<file path="src/rtl/atmega_pio_rmw_arbiter_pkg.sv">
// Shared definitions for the atmega PIO read-modify-write arbiter.
//   op_e    : requester operation codes (2 bits per requester on req_op)
//   state_e : bus-sequencer FSM states
package atmega_pio_rmw_arbiter_pkg;

  typedef enum logic [1:0] {
    OP_WRITE = 2'b00,
    OP_READ  = 2'b01,
    OP_SET   = 2'b10,
    OP_CLR   = 2'b11
  } op_e;

  typedef enum logic [1:0] {
    ST_IDLE = 2'b00,
    ST_RD   = 2'b01,
    ST_WR   = 2'b10,
    ST_DONE = 2'b11
  } state_e;

endpackage

</file>
<file path="src/rtl/atmega_rr_arbiter.sv">
// Combinational round-robin pick.
//   req        : pending request vector
//   last_grant : index served most recently
//   valid      : at least one request pending
//   index      : first set request found searching upward from last_grant+1,
//                wrapping modulo NUM_REQ
module atmega_rr_arbiter #(
  parameter int NUM_REQ = 2,
  parameter int IDX_W   = (NUM_REQ > 1) ? $clog2(NUM_REQ) : 1
) (
  input  logic [NUM_REQ-1:0] req,
  input  logic [IDX_W-1:0]   last_grant,
  output logic               valid,
  output logic [IDX_W-1:0]   index
);

  logic [IDX_W-1:0] cand;

  // Walk offsets from farthest to nearest so the nearest pending request,
  // being assigned last, is the one that sticks.
  always_comb begin
    valid = 1'b0;
    index = '0;
    cand  = '0;
    for (int i = NUM_REQ; i >= 1; i--) begin
      cand = IDX_W'((int'(last_grant) + i) % NUM_REQ);
      if (req[cand]) begin
        valid = 1'b1;
        index = cand;
      end
    end
  end

endmodule

</file>
<file path="src/rtl/atmega_pio_rmw_arbiter.sv">
// Shares one atmega PIO register bus between NUM_REQ requesters.
// Each grant runs atomically to completion: WRITE, READ, or a read-modify-write
// bit SET/CLR that is never interleaved with another requester's access.
//   clk, rst     : clock; asynchronous active-low reset
//   req          : per-requester request, held until its own ack
//   req_op       : per-requester op (2 bits each)
//   req_addr     : per-requester register address
//   req_data     : WRITE data or SET/CLR bit mask
//   ack          : one-cycle, one-hot completion pulse
//   rdata        : READ result / RMW pre-modify value, valid with ack
//   pio_addr     : PIO register address, driven during strobes only
//   pio_wr/pio_rd: PIO strobes, decoded from the state register
//   pio_bus_in   : PIO write data, zero when pio_wr is low
//   pio_bus_out  : PIO combinational read data
module atmega_pio_rmw_arbiter
  import atmega_pio_rmw_arbiter_pkg::*;
#(
  parameter int NUM_REQ           = 2,
  parameter int BUS_ADDR_DATA_LEN = 8,
  parameter int PORT_WIDTH        = 8
) (
  input  logic                                   clk,
  input  logic                                   rst,
  input  logic [NUM_REQ-1:0]                     req,
  input  logic [2*NUM_REQ-1:0]                   req_op,
  input  logic [NUM_REQ*BUS_ADDR_DATA_LEN-1:0]   req_addr,
  input  logic [NUM_REQ*PORT_WIDTH-1:0]          req_data,
  output logic [NUM_REQ-1:0]                     ack,
  output logic [PORT_WIDTH-1:0]                  rdata,
  output logic [BUS_ADDR_DATA_LEN-1:0]           pio_addr,
  output logic                                   pio_wr,
  output logic                                   pio_rd,
  output logic [PORT_WIDTH-1:0]                  pio_bus_in,
  input  logic [PORT_WIDTH-1:0]                  pio_bus_out
);

  localparam int IDX_W = (NUM_REQ > 1) ? $clog2(NUM_REQ) : 1;

  state_e                         state_q, state_d;
  // grant_q is both the current grant and the round-robin "last served" pointer;
  // resetting it to NUM_REQ-1 makes requester 0 win the first arbitration.
  logic [IDX_W-1:0]               grant_q;
  op_e                            op_q;
  logic [BUS_ADDR_DATA_LEN-1:0]   addr_q;
  logic [PORT_WIDTH-1:0]          data_q;
  logic [PORT_WIDTH-1:0]          rd_val_q;

  logic                           arb_valid;
  logic [IDX_W-1:0]               arb_index;
  op_e                            sel_op;
  logic [BUS_ADDR_DATA_LEN-1:0]   sel_addr;
  logic [PORT_WIDTH-1:0]          sel_data;
  logic                           take;

  function automatic logic [PORT_WIDTH-1:0] write_value(
    input op_e                   op,
    input logic [PORT_WIDTH-1:0] data,
    input logic [PORT_WIDTH-1:0] rd_val
  );
    case (op)
      OP_SET:  write_value = rd_val | data;
      OP_CLR:  write_value = rd_val & ~data;
      default: write_value = data;
    endcase
  endfunction

  atmega_rr_arbiter #(
    .NUM_REQ (NUM_REQ),
    .IDX_W   (IDX_W)
  ) u_rr (
    .req        (req),
    .last_grant (grant_q),
    .valid      (arb_valid),
    .index      (arb_index)
  );

  // Request fields of the winning requester.
  always_comb begin
    sel_op   = OP_WRITE;
    sel_addr = '0;
    sel_data = '0;
    for (int i = 0; i < NUM_REQ; i++) begin
      if (arb_index == IDX_W'(i)) begin
        sel_op   = op_e'(req_op[2*i +: 2]);
        sel_addr = req_addr[BUS_ADDR_DATA_LEN*i +: BUS_ADDR_DATA_LEN];
        sel_data = req_data[PORT_WIDTH*i +: PORT_WIDTH];
      end
    end
  end

  assign take = (state_q == ST_IDLE) && arb_valid;

  // Control state: FSM, grant pointer, latched op.
  always_ff @(posedge clk or negedge rst) begin
    if (!rst) begin
      state_q <= ST_IDLE;
      grant_q <= IDX_W'(NUM_REQ - 1);
      op_q    <= OP_WRITE;
    end else begin
      state_q <= state_d;
      if (take) begin
        grant_q <= arb_index;
        op_q    <= sel_op;
      end
    end
  end

  // Datapath: latched address/data and read capture; outputs are gated by
  // state, so these need no reset. rd_val is cleared on grant so a WRITE
  // acknowledges with rdata = 0.
  always_ff @(posedge clk) begin
    if (take) begin
      addr_q   <= sel_addr;
      data_q   <= sel_data;
      rd_val_q <= '0;
    end else if (state_q == ST_RD) begin
      rd_val_q <= pio_bus_out;
    end
  end

  always_comb begin
    state_d = state_q;
    case (state_q)
      ST_IDLE: if (arb_valid) state_d = (sel_op == OP_WRITE) ? ST_WR : ST_RD;
      ST_RD:   state_d = (op_q == OP_READ) ? ST_DONE : ST_WR;
      ST_WR:   state_d = ST_DONE;
      ST_DONE: state_d = ST_IDLE;
      default: state_d = ST_IDLE;
    endcase
  end

  always_comb begin
    pio_rd     = (state_q == ST_RD);
    pio_wr     = (state_q == ST_WR);
    pio_addr   = (pio_rd || pio_wr) ? addr_q : '0;
    pio_bus_in = pio_wr ? write_value(op_q, data_q, rd_val_q) : '0;
    rdata      = (state_q == ST_DONE) ? rd_val_q : '0;
    ack        = '0;
    for (int i = 0; i < NUM_REQ; i++) begin
      ack[i] = (state_q == ST_DONE) && (grant_q == IDX_W'(i));
    end
  end

endmodule

</file>
<file path="config.mk">
export PLATFORM = asap7
export DESIGN_NAME = atmega_pio_rmw_arbiter
export DESIGN_NICKNAME = d
export VERILOG_FILES = /design/src/rtl/atmega_pio_rmw_arbiter_pkg.sv /design/src/rtl/atmega_rr_arbiter.sv /design/src/rtl/atmega_pio_rmw_arbiter.sv
export SDC_FILE = /design/constraint.sdc
export NUM_CORES = 1
export LEC_CHECK = 0
export BUFFER_PORTS_ARGS = -buffer_cell BUFx2_ASAP7_75t_R
export CAP_MARGIN = 20
export CORE_AREA = 1.2 1.2 8.3 8.5
export CORNER = WC
export CTS_CLUSTER_SIZE = 24
export DETAILED_ROUTE_END_ITERATION = 10
export DIE_AREA = 0 0 9.5 9.7
export GPL_TIMING_DRIVEN = 0
export PLACE_DENSITY = 0.89
export SLEW_MARGIN = 40
export SYNTH_ARGS = -nofsm -noshare
export SYNTH_HDL_FRONTEND = slang
export SYNTH_HIERARCHICAL = 1
export SYNTH_MINIMUM_KEEP_SIZE = 0
export SYNTH_SLANG_ARGS = --single-unit
</file>
<file path="constraint.sdc">
# times in ps, capacitances in fF
create_clock -name clk -period 900 [get_ports clk]
set_input_delay 90 -clock clk [delete_from_list [all_inputs] [get_ports clk]]
set_output_delay 90 -clock clk [all_outputs]
set_load 5 [all_outputs]
</file>
### Yosys cells after proc, flatten, opt, wreduce, memory -nomap -nowiden

Index checks and enable logic that the tools add are counted.
W data, S select, Z words.

| word-level totals | value |
|---|---|
| latch bits | 0 |
| bits in read-only memories | 0 |
| memories kept | 0 |
| bits of input ports | 48 |
| flip-flop bits (word level) | 29 |
| bits in writable memories | 0 |
| logic and storage cells | 46 |

| cells by class | value |
|---|---|
| multipliers | 0 |
| reduce and logical (&&, ||, !) cells | 6 |
| add/subtract/negate cells | 2 |
| bitwise logic cells | 4 |
| shift-type cells | 0 |
| divide/modulo/power cells | 0 |
| magnitude comparators | 2 |
| mux-type cells | 19 |
| equal/unequal tests | 7 |

Operators by type and width:

| kind | number |
|---|---|
| $mux W8 | 5 |
| $pmux W8 S2 | 1 |
| $mux W1 | 9 |
| $and A8 B8 Y8 | 1 |
| $eq A2 B2 Y1 const B | 4 |
| $not A8 Y8 | 1 |
| $or A8 B8 Y8 | 1 |
| $pmux W2 S4 | 1 |
| $mux W2 | 3 |
| $eq A2 B1 Y1 const B | 2 |
| $logic_not A2 Y1 | 2 |
| $lt A1 B2 Y1 const B | 2 |
| $logic_and A1 B1 Y1 | 3 |
| $add A1 B1 Y1 const B | 2 |
| $ne A2 B2 Y1 const B | 1 |
| $logic_or A1 B1 Y1 | 1 |
| $not A1 Y1 | 1 |

### Depth between registers and ports, before layout

Gate-level depths: netlist (run 1).

| logic depth | value |
|---|---|
| depth after elaboration | 10 |
| gate-level depth with buffers | 6 |

### By module

Netlist (run 1), hierarchy kept.

By module, submodules not included:

| module | times used | cells an instance | sequential area each (um^2) | area each (um^2) |
|---|---|---|---|---|
| atmega_pio_rmw_arbiter | 1 | 218 | 8.894 | 26.681 |
| atmega_rr_arbiter | 1 | 3 | 0.000 | 0.262 |

### Worst setup path after synthesis (run 1)

No wires, ideal clock.

| timing | value |
|---|---|
| path type | reg-to-output |
| start | reg state_q[0] |
| end | out pio_addr[0] |
| required time | 810.0 ps |
| setup slack | 512.3 ps |
| stages on the path, launching flop included | 4 |
| arrival | 297.7 ps |
| cell sequence | DFFASRHQNx1 -> OR2x4 -> NAND2x2 -> NOR2x1 |

| between the ends | value |
|---|---|
| cells in the longest elaborated chain, start to end | 3 |

RTL lines:

| what | RTL line | RTL |
|---|---|---|
| from (decl) | atmega_pio_rmw_arbiter.sv:39 | `state_e state_q, state_d;` |
| from (signal assigned) | atmega_pio_rmw_arbiter.sv:100 | `state_q <= state_d;` |
| $eq A2 B1 Y1 / $eq A2 B2 Y1 (equally long branches) | atmega_pio_rmw_arbiter.sv:133, atmega_pio_rmw_arbiter.sv:134 |  |
| $logic_or A1 B1 Y1 (*) | atmega_pio_rmw_arbiter.sv:135 | `pio_addr = (pio_rd \|\| pio_wr) ? addr_q : '0;` |
| $mux W8 (*) | atmega_pio_rmw_arbiter.sv:135 |  |
| to (decl) | atmega_pio_rmw_arbiter.sv:30 | `output logic [BUS_ADDR_DATA_LEN-1:0] pio_addr,` |

Every way passes the cells marked *; elsewhere a longest branch is shown, timed or not.

### Worst setup path after layout (run 1)

| timing | value |
|---|---|
| start | reg state_q[0] |
| end | out pio_addr[4] |

The elaborated chain is that of the path after synthesis.

==> results of run 1 <==
## final timing paths
path                             start           to  slack [ps]  cells past startpoint
max                         state_q[0]  pio_addr[4]         393                      4
min in group clk           req_addr[5]    addr_q[5]          69                      4
max in group asynchronous          rst      grant_q         838                      2
min reg2reg                  addr_q[1]    addr_q[1]          80                      1
min                                rst      grant_q          23                      2
max reg2reg                    grant_q   state_q[0]         535                      6
## registers in the layout, summed over array words and instances (netlist names)
name and cells:
addr_q 8, data_q 8, rd_val_q 8, op_q 2, state_q 2, grant_q 1
## cells in the mapped netlist (2+ instances only)
cell         number  area [sq um]
OR2x2            10        0.8748
INVx1            39         1.706
BUFx3             2        0.1750
NAND2x1          19         1.662
NOR2x1           19         1.662
NAND2x2           3        0.4374
AOI21x1          27         3.149
BUFx12f           2        0.5249
OR3x1            17         1.487
OA211x2          27         3.149
DFFASRHQNx1       5         1.895
BUFx6f           10         1.458
DFFHQNx1         24         6.998
INVx2             2        0.1166
BUFx2             3        0.2187
## power groups by stage
stage	clock network [mW]	logic (mW)	registers (mW)
final	0.0166	0.154	0.0751
after global routing	0.0175	0.161	0.0763
after CTS	0.0166	0.155	0.0752
after detailed placement	0	0.155	0.0765
after global placement	0	0.153	0.0762
after floorplan	0	0.126	0.0742
## final cells by class
type	instances	area (sq um)	area share (%)
plain buffers	18	2.493	7.173
clock buffers	8	0.5832	1.678
inverters	41	1.823	5.243
multi-input cells	132	13.69	39.39
flip-flops and latches	29	8.894	25.59
well taps	52	1.516	4.362
tie cells	5	0.2187	0.6292
repair buffers	76	5.540	15.94
## critical path, delay by kind of cell, from the launching register on
kind                   cells  cell delay [ps]
AND/OR/NAND/NOR            3              153
buffers and inverters      1               46
flip-flops                 1              140
## metal layers
metal	vias to the layer above	GRT usage (%)
M2	1050	14.48
M7	-	0
M4	47	3.624
M6	0	0
M3	116	13.21
M1	876	-
M5	0	5.198
## cells in the final DEF (no fill, tap or decap)
master,synthesis,layout
BUFx4f,1,1
AND2x2,1,1
OAI21x1,1,1
OA211x2,27,27
NOR2x2,1,1
NOR2x1,19,19
NAND2x1,19,19
OR3x1,17,17
AOI21x1,27,27
BUFx12f,2,2
DFFHQNx1,24,24
TIEHIx1,1,5
BUFx2,3,87
NAND2x2,3,3
BUFx6f,10,10
INVx2,2,2
OA22x2,1,1
OA21x2,1,1
OR2x2,10,10
AO21x1,1,1
BUFx3,2,2
OR2x4,1,1
AND3x1,1,1
AND3x4,1,1
OR2x6,1,1
DFFASRHQNx1,5,5
INVx1,39,39
## cell families (layout without fill, tap and decap cells)
group / Yosys count / count (layout) / share of synthesized area, %
AO/OA/AOI/OAI: 58 / 58 / 25.05
buffers and inverters: 59 / 143 / 16.02
flip-flops: 29 / 29 / 33.01
other: 1 / 5 / 0.1623
AND/OR/NAND/NOR: 74 / 74 / 25.76
## per-stage QoR
| stage | worst slack (ps) | cell area (sq um) | hold slack [ps] | utilization [%] |
|---|---|---|---|---|
| 2_1_floorplan | 512.3 | 27.12 | 47.16 | - |
| 3_3_place_gp | 481.6 | 34.10 | 80.66 | 69.20 |
| 3_5_place_dp | 479.3 | 34.10 | 81.44 | 69.20 |
| 6_report | 392.5 | 34.76 | 23.16 | 70.53 |
| 5_1_grt | 377.0 | 34.76 | 21.02 | 70.53 |
| 4_1_cts | 390.3 | 34.76 | 22.45 | 70.53 |
==> results.py, run 1 <==
metrics = {
    "status": {
        "outcome": "complete, no violations",
    },
    "placed_design": {
        "placement.io_buffers": 75,
        "place_hpwl_um": 458.1,
        "dp.cells": 352,
        "gp_congestion": 0.5628,
    },
    "timing": {
        "final-hold-violation-count": 0,
        "rsz0062_at_grt": "false",
        "skew_ps": 5.644,
        "fmax_ghz": 1.970,
        "period_share_pct": 56.39,
        "fin_crit_ps": 507.5,
        "setup_viol": 0,
        "worstMarginPinSlew_ps": 110.9,
        "timing.setup.tns_ps": 0,
        "slew_viol_final": 0,
        "slew-limit-headroom_pct": 65.35,
    },
    "cells_and_area": {
        "nNetsFinal": 356,
        "nFillCells": 270,
        "drive_above_1_share_pct": 48.87,
        "area.growth.synth_to_final_pct": 29.00,
        "final_cell_count_no_fill": 361,
        "diodes": 0,
    },
    "worst_setup_path": {
        "cp_slowest_cell": "DFFASRHQNx1",
        "crit_type": "register to primary output",
        "cp_max_fo": 9,
        "max_stage_delay_ps": 140,
        "start_kind": "register",
        "worstPathRequired_ps": 810,
        "worstPathArrival_ps": 417,
        "path_cells": "OR2x4, NAND2x2, NOR2x1, BUFx2",
        "end_kind": "primary output",
    },
    "global_routing": {
        "grt_util_all_layers_pct": 7.380,
        "grt_pass1_vias": 2140,
        "grt_max_degree": 11,
        "gr-total-overflow": 0,
        "grt_first_pass_wirelength_um": 875,
    },
    "cts": {
        "max-clock-path-buffers": 2,
        "numClockSinks": 29,
        "postCtsResizedCells": 0,
        "htree_levels": 2,
        "tritoncts": "built",
        "cts_hold_buffers": 1,
        "cts_setup_buffers": 0,
        "cts_buffers": 5,
        "clock_latency_ps": 73,
        "cts-root-buf": "BUFx2",
        "clkTransAtPathRegs_ps": 42,
    },
    "power": {
        "power_frac_clock_pct": 6.8,
        "power_leakage_nw": 407.7,
        "pwr-share-seq_pct": 30.6,
        "powerDensity_mw_per_mm2": 7069,
        "power.share.switching_pct": 43.84,
        "irDropWorstVdd_uv": 1570,
        "p_comb_share_pct": 62.7,
        "total_power_uw": 245.7,
        "p_int_uw": 137.6,
        "p_sw_uw": 107.7,
    },
    "yosys": {
        "synth_warnings": 33,
        "synthDistinctLibCells": 27,
        "ys_seq_area_share_pct": 33.01,
        "yosys_register_bits": 29,
        "syn_inst": 221,
        "synthFlopType": "DFFHQNx1",
        "avgSynthCellArea_sq_um": 0.1219,
        "postSynth.asyncResetShare_pct": 17.24,
        "synth_area_sq_um": 26.94,
    },
    "drt": {
        "wire_per_inst_um": 1.510,
        "drc": 0,
        "firstDrtPassIters": 2,
        "wirelength_um": 545,
        "wl_m2_um": 192,
        "wl_m4_um": 55,
        "dr_wl_m3_um": 243,
        "routed.top_layer": "M5",
        "vias": 2089,
        "ant_nets": 0,
        "avgViaCountPerCell": 5.787,
        "drt_iter0_drc": 16,
    },
    "floorplanning": {
        "dieArea_sq_um": 92.15,
        "rows": 26,
        "core-area_sq_um": 49.28,
        "die_h_um": 9.700,
        "start_util_pct": 54.68,
        "fp.dieW_um": 9.500,
        "ios": 76,
    },
    "worst_hold_path": {
        "hold_path.class": "input pin to async pin",
    },
    "flow_run": {
        "max_cap_violations": 0,
    },
}
(Power assumes the default switching activity.)
==> run 2, diff against run 1 <==
Settings changed: CORE_AREA 1.2 1.2 8.3 8.5 to 1.2 1.2 9 9.2, DIE_AREA 0 0 9.5 9.7 to 0 0 10.2 10.4, PLACE_DENSITY 0.89 to 0.79.
Clock period 900 ps to 446 ps, I/O delays scaled along.
==> run 2 against run 1 <==
Compared with the run above:
- die area rose by 15%
- highest routed layer unchanged
- first-iteration DRC count grew to 3.3 times the previous value
- count of clock-buffer cells in the layout stayed put
- cell area grew 1.9%
- clock power is 110% higher
==> results.py, run 2 (synthesis results as in run 1) <==
metrics = {
    "global_routing": {
        "use_m3_pct": 12.19,
        "gr-total-overflow": 0,
        "grt_pass1_vias": 2050,
        "grt_first_pass_wirelength_um": 898,
        "grt.busiest_layer": "M2",
        "grt_max_degree": 11,
        "grt_util_m4_pct": 3.245,
        "grt_util_all_layers_pct": 6.642,
        "m2_usage_pct": 13.47,
    },
    "drt": {
        "drt_iter0_drc": 53,
        "drc": 0,
        "firstDrtPassIters": 2,
        "avgViaCountPerCell": 5.700,
        "ant_nets": 0,
        "wirelength_um": 556,
        "wire_per_inst_um": 1.491,
        "vias": 2126,
    },
    "cells_and_area": {
        "area.growth.synth_to_final_pct": 31.49,
        "diodes": 0,
        "final_cell_count_no_fill": 373,
        "final_core_utilization_pct": 58.60,
        "drive_above_1_share_pct": 49.84,
        "nFillCells": 361,
        "final_common_cell": "BUFx2",
        "multiInputGateArea_sq_um": 13.69,
        "seqCellArea_sq_um": 8.894,
        "largestRegisters": "addr_q (8), data_q (8), rd_val_q (8)",
        "final_cell_mix": "BUFx2 (91), INVx1 (39), AOI21x1 (27), OA211x2 (27), DFFHQNx1 (24)",
        "nNetsFinal": 362,
    },
    "cts": {
        "htree_levels": 2,
        "clkTransAtPathRegs_ps": 47,
        "cts-root-buf": "BUFx2",
        "tritoncts": "built",
        "max-clock-path-buffers": 2,
        "numClockSinks": 29,
        "cts_buffers": 5,
        "postCtsResizedCells": 0,
        "clock_latency_ps": 75,
    },
    "timing": {
        "timing.setup.tns_ps": 0,
        "setup_viol": 0,
        "final-hold-violation-count": 0,
        "skew_ps": 8.075,
        "slew_viol_final": 0,
        "fmax_ghz": 2.342,
        "period_share_pct": 95.74,
        "setup_ws_ps": 18.98,
        "rsz0062_at_grt": "false",
        "fin_crit_ps": 427.0,
        "slew-limit-headroom_pct": 72.27,
        "worstMarginPinSlew_ps": 88.73,
    },
    "worst_setup_path": {
        "cp_slowest_cell": "DFFASRHQNx1",
        "start_kind": "register",
        "cp_num_buf_inv": 1,
        "worstPathArrival_ps": 382,
        "worstPathRequired_ps": 401,
        "end_kind": "primary output",
        "crit_type": "register to primary output",
        "path_cells": "OR2x4, NAND2x2, NOR2x1, BUFx2",
        "cp_top_family": "simple AND/OR/NAND/NOR gates",
        "max_stage_delay_ps": 117,
        "cp_max_fo": 9,
    },
    "floorplanning": {
        "core-area_sq_um": 60.46,
        "ios": 76,
        "fp.dieW_um": 10.20,
        "start_util_pct": 44.56,
        "dieArea_sq_um": 106.1,
        "rows": 29,
        "die_h_um": 10.40,
    },
    "placed_design": {
        "gp_congestion": 0.5302,
        "place_hpwl_um": 460.1,
        "dp.cells": 358,
        "placement.io_buffers": 75,
        "place_ws_ps": 69.59,
    },
    "worst_hold_path": {
        "hold_path.class": "input pin to register",
    },
    "status": {
        "outcome": "complete, no violations",
    },
    "power": {
        "powerDensity_mw_per_mm2": 14150,
        "power_leakage_nw": 415.0,
        "irDropWorstVdd_uv": 2892,
    },
    "flow_run": {
        "max_cap_violations": 0,
    },
}
## run 2: cell type report
| cell class | instances | share of cell area [%] |
|---|---|---|
| Clock buffer | 8 | 1.770 |
| Tap cell | 58 | 4.774 |
| Buffer | 18 | 7.037 |
| Multi-Input combinational cell | 132 | 38.64 |
| Sequential cell | 29 | 25.10 |
| Tie cell | 5 | 0.6173 |
| Timing Repair Buffer | 82 | 16.91 |
| Inverter | 41 | 5.144 |
## run 2: final timing paths
check	from	endpoint	slack, ps	cells after the start
setup / recovery	state_q[0]	pio_addr[0]	19	4
hold / removal	req_addr[7]	addr_q[7]	20	4
setup reg to reg	grant_q	state_q[0]	79	6
hold reg to reg	addr_q[4]	addr_q[4]	80	1
max in group asynchronous	rst	grant_q	384	4
min in group asynchronous	rst	grant_q	21	4
## run 2: routing by layer
layer / wire [um] / vias to the layer above / share of wire, %
M4: 60 / 44 / 11
M5: 46 / 0 / 8.3
M3: 252 / 127 / 45
M2: 196 / 1067 / 35
M7: 0 / - / 0
M1: - / 888 / -
M6: 0 / 0 / 0
## run 2: tightest hold or removal path: stages
cell,delay (ps)
BUFx2,23
INVx1,9
OA211x2,35
AOI21x1,12
## run 2: power breakdown
group / internal [mW] / leakage [nW] / switching (mW)
logic: 0.149 / 318 / 0.169
clock network: 0.0154 / 8.49 / 0.0200
registers: 0.119 / 88.7 / 0.0290
total: 0.283 / 415 / 0.218
## run 2: metrics by stage
step	power (mW)	hold WS (ps)	cell area, sq um
after floorplan	0.4041	1.758	27.12
after global placement	0.4635	41.58	34.28
after detailed placement	0.4659	42.09	34.28
after CTS	0.5035	17.29	35.36
after global routing	0.5219	15.31	35.43
final	0.5014	19.64	35.43
## run 2: timing repair
item,in CTS,in global routing
endpoints found under the setup margin,26,8
pin swaps,0,1
setup buffers,3,1
hold endpoints to repair,5,0
hold buffers,3,0
gates cloned,0,0
==> run 3, diff against run 2 <==
Settings changed: MAX_ROUTING_LAYER set to M5.
==> run 3 against run 2 <==
Compared with the run above:
- die area unchanged
- combinational power about the same
- fmax decreased by 0.17%
- final cell count unchanged
- worst hold slack improved by 0.33 ps
- first-iteration DRC count increased by 13%
- global-route usage increased by 2.0 points
- critical path depth unchanged
- sequential power about the same
- wire length increased by 0.18%
- count of clock-buffer cells in the layout unchanged
- clock power about the same
- critical endpoint unchanged
==> results.py, run 3 (synthesis results as in run 1) <==
metrics = {
    "status": {
        "outcome": "complete, no violations",
    },
    "cts": {
        "cts_buffers": 5,
        "clkTransAtPathRegs_ps": 47,
        "postCtsResizedCells": 0,
        "numClockSinks": 29,
        "max-clock-path-buffers": 2,
        "tritoncts": "built",
        "clock_latency_ps": 75,
        "htree_levels": 2,
        "cts-root-buf": "BUFx2",
    },
    "drt": {
        "drt_iter0_drc": 60,
        "ant_nets": 0,
        "wirelength_um": 557,
        "wire_per_inst_um": 1.493,
        "vias": 2145,
        "drc": 0,
        "firstDrtPassIters": 2,
        "avgViaCountPerCell": 5.751,
    },
    "global_routing": {
        "grt_first_pass_wirelength_um": 902,
        "grt_pass1_vias": 2032,
        "grt_util_all_layers_pct": 8.652,
        "gr-total-overflow": 0,
        "grt_max_degree": 11,
    },
    "floorplanning": {
        "start_util_pct": 44.56,
        "dieArea_sq_um": 106.1,
        "core-area_sq_um": 60.46,
        "rows": 29,
        "die_h_um": 10.40,
        "fp.dieW_um": 10.20,
        "ios": 76,
    },
    "placed_design": {
        "placement.io_buffers": 75,
        "dp.cells": 358,
        "place_hpwl_um": 460.1,
        "gp_congestion": 0.5664,
    },
    "power": {
        "p_int_uw": 283.2,
        "pwr-share-seq_pct": 29.5,
        "powerDensity_mw_per_mm2": 14160,
        "p_sw_uw": 217.9,
        "irDropWorstVdd_uv": 2901,
        "power_frac_clock_pct": 7.1,
        "power.share.switching_pct": 43.44,
        "power_leakage_nw": 415.0,
        "p_comb_share_pct": 63.4,
    },
    "timing": {
        "fmax_ghz": 2.338,
        "timing.setup.tns_ps": 0,
        "skew_ps": 7.947,
        "worstMarginPinSlew_ps": 89.04,
        "slew-limit-headroom_pct": 72.17,
        "rsz0062_at_grt": "false",
        "fin_crit_ps": 427.7,
        "period_share_pct": 95.91,
        "slew_viol_final": 0,
        "final-hold-violation-count": 0,
        "setup_viol": 0,
    },
    "worst_hold_path": {
        "hold_path.class": "input pin to register",
    },
    "cells_and_area": {
        "nNetsFinal": 362,
        "largestRegisters": "addr_q (8), data_q (8), rd_val_q (8)",
        "drive_above_1_share_pct": 49.84,
        "final_cell_mix": "BUFx2 (91), INVx1 (39), AOI21x1 (27), OA211x2 (27), DFFHQNx1 (24)",
        "final_cell_count_no_fill": 373,
        "area.growth.synth_to_final_pct": 31.49,
        "final_common_cell": "BUFx2",
        "diodes": 0,
    },
    "worst_setup_path": {
        "start_kind": "register",
        "cp_slowest_cell": "DFFASRHQNx1",
        "end_kind": "primary output",
        "cp_num_buf_inv": 1,
        "path_cells": "OR2x4, NAND2x2, NOR2x1, BUFx2",
        "worstPathArrival_ps": 383,
        "cp_top_family": "simple AND/OR/NAND/NOR gates",
        "cp_max_fo": 9,
        "crit_type": "register to primary output",
        "worstPathRequired_ps": 401,
        "max_stage_delay_ps": 117,
    },
    "flow_run": {
        "max_cap_violations": 0,
    },
}
==> run 3: metrics by stage <==
step	area (sq um)	total power, mW	worst slack, ps	utilization, %	hold WS (ps)
3_5_place_dp	34.28	0.4659	69.54	56.69	42.10
5_1_grt	35.43	0.5220	0.4294	58.60	15.31
2_1_floorplan	27.12	0.4041	103.7	-	1.758
3_3_place_gp	34.28	0.4635	73.43	56.69	41.59
6_report	35.43	0.5015	18.25	58.60	19.97
4_1_cts	35.36	0.5035	12.95	58.48	17.28
==> run 3: worst paths after layout <==
check	start	end	slack, ps	cells after the start
worst min-delay path	req_addr[7]	addr_q[7]	20	4
worst min register to register	addr_q[4]	addr_q[4]	80	1
worst max-delay path	state_q[0]	pio_addr[0]	18	4
max in group asynchronous	rst	grant_q	383	4
min in group asynchronous	rst	grant_q	21	4
worst max register to register	grant_q	state_q[0]	81	6
==> run 3: layout make-up <==
class | count | area (sq um)
Buffer | 18 | 2.493
Clock buffer | 8 | 0.6269
Fill cell | 361 | 25.03
Inverter | 41 | 1.823
Multi-Input combinational cell | 132 | 13.69
Sequential cell | 29 | 8.894
Tap cell | 58 | 1.691
Tie cell | 5 | 0.2187
Timing Repair Buffer | 82 | 5.992
==> run 3: power by group through the flow <==
stage / combinational, mW / sequential (mW) / clock (mW)
2_1_floorplan: 0.254 / 0.150 / 0
3_3_place_gp: 0.310 / 0.154 / 0
3_5_place_dp: 0.312 / 0.154 / 0
4_1_cts: 0.319 / 0.148 / 0.0360
5_1_grt: 0.334 / 0.151 / 0.0379
6_report: 0.318 / 0.148 / 0.0355
==> run 3: metal layers <==
metal  vias to the layer above  share of wire, %  GRT usage, %  wire length [um]
M1                         888                 -             -                 -
M2                        1094                37         13.93               204
M3                         119                45         12.16               252
M4                          44               9.5         2.854                53
M5                           0               8.3         3.890                46
M6                           0                 0             -                 0
M7                           -                 0             -                 0
==> run 3: repair_timing <==
action	in CTS	in global routing
pin swaps	0	1
hold buffers	3	0
setup endpoints to repair	26	8
setup buffers	3	1
hold endpoints to repair	5	0
==> run 3: worst min-delay path, cell delays in order <==
cell     delay (ps)
BUFx2            23
INVx1             9
OA211x2          35
AOI21x1          11
